$ cat src/rtl/fir_coeff_loader.sv
// Coefficient bank loader for the FIR: serial beats fill a shadow bank, and a
// correctly framed load is copied to the active bank in one edge when swap_en allows.
module fir_coeff_loader #(
   parameter int BITWIDTH = 16,
   parameter int N        = 16
) (
   input  logic                  clk,
   input  logic                  rst_n,
   input  logic                  start,
   input  logic                  s_valid,
   output logic                  s_ready,
   input  logic [BITWIDTH-1:0]   s_data,
   input  logic                  s_last,
   input  logic                  swap_en,
   output logic [BITWIDTH*N-1:0] coeffs,
   output logic                  coeff_update,
   output logic                  busy,
   output logic                  done,
   output logic                  err
);

   localparam int IW = $clog2(N);

   typedef enum logic [1:0] {IDLE, LOAD, DRAIN, COMMIT} state_t;

   state_t              state;
   state_t              state_next;
   logic [IW-1:0]       idx;
   logic [BITWIDTH-1:0] shadow [N];
   logic [BITWIDTH-1:0] active [N];
   logic                pulse;
   logic                xfer;
   logic                at_last_tap;

   assign xfer        = s_valid && s_ready;
   assign at_last_tap = (idx == IW'(N - 1));

   always_ff @(posedge clk or negedge rst_n) begin
      if (!rst_n) begin
         state <= IDLE;
      end else begin
         state <= state_next;
      end
   end

   always_comb begin
      state_next = state;
      unique case (state)
         IDLE:    if (start) state_next = LOAD;
         LOAD: begin
            if (xfer) begin
               if (s_last)           state_next = at_last_tap ? COMMIT : IDLE;
               else if (at_last_tap) state_next = DRAIN;
            end
         end
         DRAIN:   if (xfer && s_last) state_next = IDLE;
         COMMIT:  if (swap_en) state_next = IDLE;
         default: state_next = IDLE;
      endcase
   end

   // s_ready depends only on the registered state, so it never follows s_valid combinationally.
   always_comb begin
      s_ready      = (state == LOAD) || (state == DRAIN);
      busy         = (state != IDLE);
      coeff_update = pulse;
      done         = pulse;
   end

   always_ff @(posedge clk or negedge rst_n) begin
      if (!rst_n) begin
         idx   <= '0;
         err   <= 1'b0;
         pulse <= 1'b0;
         for (int i = 0; i < N; i++) begin
            shadow[i] <= '0;
            active[i] <= '0;
         end
      end else begin
         pulse <= 1'b0;
         unique case (state)
            IDLE: begin
               if (start) begin
                  idx <= '0;
                  err <= 1'b0;
               end
            end
            LOAD: begin
               if (xfer) begin
                  shadow[idx] <= s_data;
                  idx         <= idx + IW'(1);
                  if (s_last && !at_last_tap) err <= 1'b1;
               end
            end
            DRAIN: begin
               if (xfer && s_last) err <= 1'b1;
            end
            COMMIT: begin
               // Whole bank moves on one edge so the filter never sees a partial set.
               if (swap_en) begin
                  for (int i = 0; i < N; i++) active[i] <= shadow[i];
                  pulse <= 1'b1;
               end
            end
            default: ;
         endcase
      end
   end

   for (genvar g = 0; g < N; g++) begin : g_pack
      assign coeffs[BITWIDTH*g +: BITWIDTH] = active[g];
   end

endmodule

$ cat config.mk
export PLATFORM = asap7
export DESIGN_NAME = fir_coeff_loader
export DESIGN_NICKNAME = d
export VERILOG_FILES = /design/src/rtl/fir_coeff_loader.sv
export SDC_FILE = /design/constraint.sdc
export NUM_CORES = 1
export LEC_CHECK = 0
export ABC_CLOCK_PERIOD_IN_PS = 465
export BUFFER_PORTS_ARGS = -buffer_cell BUFx2_ASAP7_75t_R
export CORE_UTILIZATION = 25
export CORNER = WC
export CTS_CLUSTER_DIAMETER = 15
export DETAILED_ROUTE_END_ITERATION = 16
export PLACE_DENSITY_LB_ADDON = 0.3
export SLEW_MARGIN = 20
export SYNTH_ARGS = -nofsm -noshare
export SYNTH_HDL_FRONTEND = slang
export SYNTH_SLANG_ARGS = --single-unit
$ cat constraint.sdc
# times in ps, capacitances in fF
create_clock -name clk -period 465 [get_ports clk]
set_input_delay 93 -clock clk [delete_from_list [all_inputs] [get_ports clk]]
set_output_delay 93 -clock clk [all_outputs]
set_load 2 [all_outputs]
; ---- Yosys cells after proc, flatten, opt, wreduce, memory -nomap -nowiden
; Index checks and enable logic that the tools add are counted.
[word_totals]
register_bits = 520
in_bits = 22
output_inout_bits = 261
elab_cells = 86
[classes]
addsub = 1
order_cmp = 2
eq_ne = 10
n_mux = 21
bitwise_logic = 1
n_reduce_logical = 15
[op_table]
columns = operator, count
row1 = bitwise mux 256 bit, 1
row2 = demux 16 bit (select 4 bit), 1
row3 = two-way mux 16 bit, 1
row4 = two-way mux 2 bit, 7
row5 = AND reduction 5 bit, 2
row6 = two-way mux 4 bit, 2
row7 = "inequality test 2 bit, second input constant", 4
row8 = case mux 2 bit (4 select lines), 1
row9 = case mux 4 bit (2 select lines), 1
row10 = two-way mux 1 bit, 6
row11 = ">= comparator 5 bit, second input constant", 1
row12 = "< comparator 5 x 1 -> 1 bit, second input constant", 1
row13 = inverter 4 -> 5 bit, 1
row14 = "adder 4 x 1 -> 4 bit, second input constant", 1
row15 = "== test 2 bit, second input constant", 2
row16 = "== test 4 bit, second input constant", 1
row17 = logical AND 1 bit, 4
row18 = AND reduction 2 bit, 2
row19 = nonzero test 2 bit, 2
row20 = "inequality test 3 bit, second input constant", 1
row21 = case mux 1 bit (3 select lines), 1
row22 = AND reduction 3 bit, 1
row23 = nonzero test 3 bit, 1
row24 = "== test 2 x 1 -> 1 bit, second input constant", 1
row25 = other kinds (4), 4

; ---- Logic depth before layout (Yosys ltp)
; Gate-level depths: netlist (run 1).
[logic_depth]
word_depth = 6
ltp_mapped = 8
mapped_depth_nobuf = 5

; ---- Worst setup path before layout (run 1)
; No wires, ideal clock.
[synth_path]
path_kind = reg2reg
from = register state[0]
to = register shadow[224] (netlist name)
setup_ps = 35.0
arrival_ps = 375.9
required_time_ps = 430.0
setup_slack_ps = 54.2
stages_incl_launch_ff = 7
path_buffers = 2
period_less_slack_ps = 410.8
path_cell_list = DFFASRHQNx1 INVx1 BUFx2 AND4x2 BUFx2 AND3x1 AO21x1
[synth_between]
elab_chain_len = 4
elab_cells_between_ends = 5
cone_classes = eq/ne (2) / reduce/logical (3)
[synth_rtl]
columns = element, line_no
row1 = "start, declared", 26  ; state_t state;
row2 = "start signal, assigned", 42  ; state <= state_next;
row3 = == test 2 x 1 -> 1 bit / == test 2 bit (equally long branches), "64, 81"
row4 = logical OR 1 bit, 64  ; s_ready = (state == LOAD) || (state == DRAIN);
row5 = logical AND 1 bit, 35  ; assign xfer = s_valid && s_ready;
row6 = AND reduction 2 bit (no line) (*), --
row7 = "end signal, assigned by index", 90  ; shadow[idx] <= s_data;
row8 = "end, declared", 29  ; logic [BITWIDTH-1:0] shadow [N];
; Mark *: on every way between the ends. The rest lies on a longest branch, timed or not.
; A chain may end at the register's enable or synchronous reset.

; ---- Worst setup path after layout (run 1)
[layout_path]
from = register state[1]
to = register active (netlist bit coeffs[173])
[layout_between]
elab_chain_len = 2
[layout_rtl]
columns = element, line_no
row1 = == test 2 bit, 81  ; unique case (state)
row2 = AND reduction 2 bit (no line), --
row3 = "end signal, assigned by index", 77  ; active[i] <= '0;
row4 = "end, declared", 30  ; logic [BITWIDTH-1:0] active [N];
; Every way passes these cells.

==> key figures, run 1 <==
Place
  – Cell Area, Placed: between 300 and 400 um^2
  – Number of port buffers: ~280
  – GP Congestion: around 0.53
  – HPWL Detailed: approximately 5.7 mm

Clock network
  – CTS tree: done
  – CTS Buf Count: 35
  – Number of clock sinks: 520
  – Clock root cell: BUFx8
  – Clock transition at path regs: 24 ps
  – Worst-skew pair later-pin latency: 137 ps
  – H-tree Lvls: 2
  – CTS Buffer Depth: 3

Timing
  – Worst-Margin Slew: 219 ps
  – Minimum clock period: roughly 460 ps
  – Final setup viols: 0
  – Final setup TNS: 0 ps
  – Clock Skew: roughly 13 ps
  – Max Slew Vio Count: 0
  – Period utilization: between 90 and 100%
  – Slew headroom: between 30% and 40%
  – RSZ-0062 raised after global routing: yes
  – Final Hold Viols: 0
  – Fmax achieved: 2160 MHz

Pwr
  – Combinational fraction of design power: around two fifths
  – Internal: approximately 0.0031 W
  – Sw Pwr: roughly 0.0016 W
  – Clock Power Share: 19.0%
  – Sw frac: roughly a third
  – Pwr/cell area: between 10000 and 15000 nW/um^2
  – Leakage: between 3000 and 4000 nW
  – Peak VDD IR: about 3.7 mV
  – Sequential share of power: a little over two fifths
  – Design Power: about 0.0047 W

Detailed routing
  – Post-route ant nets: 0
  – DRC viols: 0
  – Via count: 22500
  – Routed wire length: ~8.9 mm
  – First DRT Iteration DRCs: about 530
  – Vias/cell: about 6.6
  – Length of the first detailed-routing pass in iterations: 4
  – WL/cell: 2.61 um

Global routing
  – Vias in the first global route: between 15000 and 20000
  – First-pass GRT wire length: 12.6 mm
  – Grt ovf: 0
  – All-Layer GR Usage: between 6 and 7%
  – Largest net degree at the start of global routing: 59

Synth
  – Yosys warns: 1
  – Syn Std Cell Area: approximately 330 um^2
  – Synthesized flop and latch total: 520
  – Synth unique cells: 29
  – Register area share after synthesis: 59.5%
  – Async S/R FF share, synth: 100%
  – Main synth FF type: DFFASRHQNx1
  – Mapped Cells: approximately 2200
  – Syn Area/Cell: approximately 0.15 um^2
  – Yosys top cell by area: DFFASRHQNx1
  – Top cell type's share of synthesized area: around three fifths
  – Synth top area cells: DFFASRHQNx1, OA21x2, NAND2x1, INVx1, AO21x1

Layout
  – Fill cells: just over 6000
  – Share of cells above drive strength 1: between 20 and 30%
  – Post-route cell area: 405 um^2
  – Sequential cell area: around 200 um^2
  – # nets final: between 3000 and 4000
  – Layout area overhead: 22.3%
  – Footprint of the multi-input gates: about 100 um^2
  – Leading cell types in the layout, fill and taps excluded: DFFASRHQNx1, TIEHIx1, INVx1
  – ANT cells: 0

Worst setup path
  – Worst path required time: between 500 and 600 ps
  – Worst EP arrival: around 560 ps
  – Critical Path End Type: flop
  – Crit path kind: reg2reg
  – Max FO, Critical Path: 5
  – CP Launch Type: flop

Floorplanning
  – Core Area: approximately 1300 um^2
  – Site Rows: roughly 130
  – DIE WIDTH: approximately 38 um
  – IO Count: approximately 280
  – Initial Util: between 20% and 30%
  – Die height: approximately 38 um
  – Die ar.: roughly 1500 um^2

Outcome
  – Status: finished, final reports clean

Min path
  – Min-delay worst type: in2reg

Run
  – Max-Cap Viols: 0
## final cells by class
type | instances | area share [%]
Timing Repair Buffer | 413 | 9.05
Clock inverter | 14 | 0.753
Tap cell | 336 | 2.42
Timing Repair inverter | 2 | 0.0432
Clock buffer | 49 | 3.17
Tie cell | 520 | 5.62
Inverter | 459 | 4.98
Multi-Input combinational cell | 1089 | 25.3
Sequential cell | 520 | 48.7
## cells by family after synthesis
group / share of synthesized area, %
AO/OA/AOI/OAI: 15.7
XOR/XNOR: 0.0969
buffers and inverters: 9.65
flip-flops: 59.5
other: 0.0132
AND/OR/NAND/NOR: 15.0
## power by group through the flow
stage | logic (W) | clock network (W) | registers, W
after floorplan | 0.00127 | 0 | 0.00197
after global placement | 0.00175 | 0 | 0.00202
after detailed placement | 0.00176 | 0 | 0.00202
after CTS | 0.00178 | 0.000901 | 0.00200
after global routing | 0.00190 | 0.000936 | 0.00202
final | 0.00179 | 0.000887 | 0.00199
## stage by stage
step                setup slack [ps]  hold WS, ps  cells  utilization [%]
CTS                            -10.4        0.294   3393             30.5
finish                          2.86         12.0   3402             30.8
floorplan                       54.2         64.8   2735                -
detailed placement              17.5          102   3319             29.2
global route                   -16.5         1.20   3402             30.8
global placement                21.9          102   3319             29.2
## routing by layer
layer	GRT usage, %	routed length (um)	vias up
M4	1.72	681	213
M5	1.14	198	0
M3	13.8	4270	1176
M7	0	0	-
M6	0	0	0
M1	-	-	7956
M2	17.6	3720	13200
## worst max-delay path, cell delays in order, from the launching register on
cell and delay (ps):
DFFASRHQNx1 104, BUFx3 43, BUFx6f 30, OR3x2 77, INVx6 36, BUFx6f 45
BUFx2 41, OA21x2 36
## state kept, by name, summed over array words and instances (netlist names)
signal and count:
coeff_update 1, idx 4, err 1, shadow 256, state 2, coeffs 256
## path summary, 6_finish.rpt
path | from | end | slack [ps] | depth (start not counted)
min | swap_en | state[0] | 12 | 3
min reg2reg | shadow[107] | coeffs[155] | 91 | 2
max in group asynchronous | rst_n | coeffs[245] | 334 | 3
max | state[1] | coeffs[173] | 3 | 7
min in group asynchronous | rst_n | shadow[198] | 37 | 3
max reg2reg | state[1] | coeffs[173] | 3 | 7
## synthesized netlist by cell type (4+ instances only)
master and instances:
DFFASRHQNx1 520, INVx1 457, OA21x2 371, NAND2x1 286, AO21x1 149, BUFx2 118, OR3x1 98, AND3x1 96
NOR2x1 57, BUFx3 18, BUFx6f 8, AND2x2 7, OR4x1 4
## timing repair
action,CTS,global route
endpoints found under the hold margin,35,0
pin swaps,0,4
hold buffers,3,0
setup buffers,9,5
gates cloned,0,4
setup endpoints to repair,2,390
Power figures use the tool's default switching activity.
==> run 2, diff against run 1 <==
CELL_PAD_IN_SITES_DETAIL_PLACEMENT = 1   (was not set)
CELL_PAD_IN_SITES_GLOBAL_PLACEMENT = 2   (was not set)
==> key figures, run 2 (synthesis results as in run 1) <==
Outcome
  – Status: finished, final reports clean

Place
  – Placement Setup Slack: 14.4 ps
  – Number of port buffers: roughly 280
  – GP Congestion: ~0.55
  – HPWL Detailed: 6.23 mm

Worst setup path
  – Max FO, Critical Path: 3
  – Crit path cell chain: BUFx3 -> XOR2x2 -> BUFx6f
  – Critical Path End Type: output port
  – CP Launch Type: flop
  – Worst EP arrival: 368 ps
  – Crit path kind: reg2out
  – Slowest stage cell on the critical path: DFFASRHQNx1
  – Critical path origin: state[0]
  – Worst path required time: 372 ps
  – CP delay by family, top: flip-flops
  – Crit path buf inv count: 2
  – R2R Path Start: state[0]
  – Max incr delay on CP: between 90 and 100 ps

Timing
  – Worst-Margin Slew: 228 ps
  – Final Hold Viols: 0
  – Period utilization: about 99%
  – Clock Skew: between 10 and 15 ps
  – Slew headroom: about 29%
  – Fmax achieved: between 2000 and 2500 MHz
  – RSZ-0062 raised after global routing: yes
  – Final WS setup: 3.86 ps
  – Final setup viols: 0
  – Minimum clock period: ~460 ps
  – Max Slew Vio Count: 0
  – Hold_ws: about 18 ps

Layout
  – Fill cells: a little over 7000
  – Leading cell types in the layout, fill and taps excluded: DFFASRHQNx1, TIEHIx1, INVx1
  – Layout area overhead: 20.2%
  – ANT cells: 0
  – Share of cells above drive strength 1: between 20% and 30%
  – # nets final: just over 3000
  – Final Util: between 30% and 40%

Global routing
  – First-pass GRT wire length: about 14 mm
  – All-Layer GR Usage: between 7 and 8%
  – Grt ovf: 0
  – Vias in the first global route: 20900
  – Largest net degree at the start of global routing: 65

Clock network
  – Worst-skew pair later-pin latency: approximately 140 ps
  – Clock root cell: BUFx8
  – CTS Buffer Depth: 3
  – Number of clock sinks: between 500 and 600
  – CTS Buf Count: 34
  – CTS tree: done
  – H-tree Lvls: 2
  – Clock transition at path regs: between 20 and 25 ps

Detailed routing
  – WL/cell: approximately 2.8 um
  – DRC viols: 0
  – Vias/cell: 6.70
  – Length of the first detailed-routing pass in iterations: 4
  – Routed wire length: 9.32 mm
  – First DRT Iteration DRCs: 427
  – Post-route ant nets: 0
  – Via count: between 20000 and 25000

Floorplanning
  – Initial Util: approximately a quarter
  – Die ar.: roughly 1500 um^2
  – IO Count: ~280
  – Site Rows: around 130
  – DIE WIDTH: between 30 and 40 um
  – Die height: approximately 38 um
  – Core Area: approximately 1300 um^2

Pwr
  – Pwr/cell area: about 12000 nW/um^2
  – Leakage: 3590 nW
  – Peak VDD IR: ~2.7 mV

Min path
  – Min-delay worst type: in2async

Run
  – Max-Cap Viols: 0
[run 2: changes by cell type in the layout (fill, tap and decap cells not counted), sizes merged]
cell	change
BUF	-14
CKINVDC	-5
INV	+1
[run 2: where the power goes]
| part | leakage [nW] | internal, W | switching [W] |
|---|---|---|---|
| Sequential | 1270 | 0.00173 | 0.000259 |
| Combinational | 2040 | 0.000859 | 0.000912 |
| Clock | 281 | 0.000441 | 0.000391 |
| Total | 3590 | 0.00303 | 0.00156 |
[run 2: final timing paths]
| kind | end | slack [ps] | depth (start not counted) |
|---|---|---|---|
| setup reg to reg | shadow[99] | 13 | 7 |
| hold reg to reg | coeffs[84] | 95 | 2 |
| hold / removal | coeffs[88] | 18 | 3 |
| setup / recovery | s_ready | 4 | 3 |
| max in group asynchronous | coeffs[138] | 286 | 4 |
| min in group clk | state[0] | 37 | 3 |
[run 2: routing by layer]
layer | share of wire (%) | global-route usage [%] | wire (um)
M7 | 0 | 0 | 0
M6 | 0 | 0 | 0
M5 | 2.0 | 1.23 | 189
M4 | 7.3 | 1.73 | 681
M3 | 46 | 14.5 | 4330
M2 | 44 | 19.3 | 4110
[run 2: metrics by stage]
stage | cells | setup TNS, ps | instance area (um^2) | power, W
final | 3384 | 0 | 398 | 0.00460
after global routing | 3384 | -10.3 | 398 | 0.00479
after CTS | 3380 | -0.452 | 398 | 0.00465
after detailed placement | 3313 | 0 | 383 | 0.00379
after global placement | 3313 | 0 | 383 | 0.00378
after floorplan | 2735 | 0 | 354 | 0.00323
[run 2: repair_timing]
action / 4_1_cts / 5_1_grt
gates resized for setup: 4 / 10
setup buffers: 3 / 4
setup endpoints to repair: 2 / 125
endpoints found under the hold margin: 42 / 0
pin swaps: 1 / 0
hold buffers: 4 / 0
[run 2: layout make-up]
cell class	instances	area, um^2	share of cell area (%)
Multi-Input combinational cell	1089	102	25.6
Clock inverter	12	1.43	0.359
Inverter	459	20.2	5.07
Clock buffer	48	12.3	3.09
Sequential cell	520	197	49.5
Tap cell	336	9.80	2.46
Tie cell	520	22.7	5.71
Timing Repair Buffer	400	32.5	8.17
[run 2: worst register-to-register path: cells and delay by family, from the launching register on]
family	cells	stage delay, ps
AND/OR/NAND/NOR	2	119
flip-flops	1	99
AO/OA/AOI/OAI	1	26
buffers and inverters	4	173
==> run 3, diff against run 2 <==
BUFFER_PORTS_ARGS = not set   (was -buffer_cell BUFx2_ASAP7_75t_R)
DONT_BUFFER_PORTS = 1   (was not set)
==> key figures, run 3 (synthesis results as in run 1) <==
Floorplanning
  – Die ar.: between 1000 and 1500 um^2
  – Core Area: 1310 um^2
  – Initial Util: 25.2%
  – Die height: about 38 um
  – IO Count: 283
  – Site Rows: approximately 130
  – DIE WIDTH: 38.4 um

Detailed routing
  – Via count: ~21000
  – WL/cell: roughly 3.0 um
  – Routed wire length: about 9.4 mm
  – DRC viols: 0
  – First DRT Iteration DRCs: between 400 and 500
  – Length of the first detailed-routing pass in iterations: 4
  – Post-route ant nets: 0
  – Vias/cell: between 6 and 7

Worst setup path
  – Worst EP arrival: around 550 ps
  – Crit path kind: reg2reg
  – Worst Reg2Reg Path Length in Cells: 7
  – Worst path required time: roughly 560 ps
  – Max FO, Critical Path: 16
  – CP Launch Type: flop
  – Critical Path End Type: flop
  – FF-to-FF setup slack: around 13 ps
  – R2R Path Start: state[0]
  – RR Endpoint: shadow[59]

Timing
  – Final WS setup: ~13 ps
  – Clock Skew: about 15 ps
  – Fmax achieved: approximately 2200 MHz
  – Slew headroom: a little under a quarter
  – Minimum clock period: ~450 ps
  – Final setup viols: 0
  – Final Hold Viols: 0
  – RSZ-0062 raised after global routing: yes
  – Max Slew Vio Count: 0
  – Period utilization: 97.2%
  – Worst-Margin Slew: about 240 ps

Global routing
  – Largest net degree at the start of global routing: ~150
  – Vias in the first global route: roughly 19000
  – Grt ovf: 0
  – First-pass GRT wire length: roughly 13 mm
  – All-Layer GR Usage: under 10%

Layout
  – Post-Layout Cell Count: ~3100
  – ANT cells: 0
  – Share of cells above drive strength 1: 21.0%
  – Fill cells: a little under 7000
  – Footprint of the multi-input gates: about 100 um^2
  – Sequential cell area: ~200 um^2
  – Leading cell types in the layout, fill and taps excluded: DFFASRHQNx1, TIEHIx1, INVx1
  – Layout area overhead: 15.4%
  – # nets final: 2780

Place
  – Number of port buffers: 0
  – GP Congestion: 0.529
  – Placement Setup Slack: between 9 and 10 ps
  – HPWL Detailed: a little under 6 mm
  – DP Cell Count: ~3000

Min path
  – Worst Hold Depth: 4
  – HP Start: s_last
  – Min-delay worst type: in2reg
  – Min-Delay Endpoint: err

Clock network
  – H-tree Lvls: 2
  – Number of clock sinks: 520
  – Clock transition at path regs: between 20 and 25 ps
  – Clock root cell: BUFx8
  – Worst-skew pair later-pin latency: around 140 ps
  – CTS Buf Count: 37
  – CTS tree: done
  – CTS Buffer Depth: 3

Run
  – Max-Cap Viols: 0

Pwr
  – Pwr/cell area: approximately 12000 nW/um^2
  – Peak VDD IR: approximately 3.0 mV
  – Design Power: between 0.004 and 0.005 W
  – Leakage: roughly 3400 nW

Outcome
  – Status: finished, final reports clean
run 3: worst max-delay path, stage by stage (launching register included):
cell,delay (ps)
DFFASRHQNx1,101
BUFx6f,43
BUFx2,35
OR5x1,74
BUFx6f,38
NOR2x1,17
BUFx3,54
OA21x2,45
run 3: timing repair:
action / 4_1_cts / 5_1_grt
hold buffers: 29 / 0
endpoints found under the hold margin: 524 / 0
setup buffers: 1 / 8
resized for setup: 1 / 4
endpoints found under the setup margin: 2 / 36
run 3: area by class of cell:
class                           instances  area share (%)
Clock inverter                         11           0.569
Tap cell                              336            2.57
Timing Repair Buffer                  131            3.73
Tie cell                              520            5.95
Multi-Input combinational cell       1089            26.7
Inverter                              459            5.28
Clock buffer                           53            3.60
Sequential cell                       520            51.6
run 3: report_power, final:
part           leakage (nW)  total [W]  switching [W]  internal (W)
Clock                   319   0.000907       0.000410      0.000496
Combinational          1800    0.00150       0.000843      0.000655
Sequential             1270    0.00199       0.000253       0.00174
Total                  3400    0.00440        0.00151       0.00289
run 3: layer usage:
layer | vias up | GRT usage, % | wire length, um
M1 | 7391 | - | -
M2 | 12800 | 17.9 | 3880
M3 | 1094 | 14.5 | 4330
M4 | 198 | 3.23 | 978
M5 | 2 | 1.03 | 205
M6 | 0 | 0 | 3
M7 | - | 0 | 0
run 3: worst max path at each step:
stage,startpoint,end,slack [ps],depth (start not counted)
final,state[0],shadow[59],13,7
after global routing,state[1],s_ready,-3,2
after CTS,idx[0],shadow[74],0.7,5
after detailed placement,idx[0],shadow[74],10,5
after global placement,idx[0],shadow[71],15,5
after floorplan,state[0],shadow[224],54,6
run 3: metrics by stage:
stage | hold WS (ps) | setup TNS, ps | util [%] | area (um^2)
floorplan | 64.8 | 0 | - | 354
global placement | 65.5 | 0 | 27.5 | 362
detailed placement | 65.4 | 0 | 27.5 | 362
CTS | 1.25 | 0 | 28.9 | 380
global route | 4.50 | -2.52 | 29.0 | 382
finish | 17.8 | 0 | 29.0 | 382
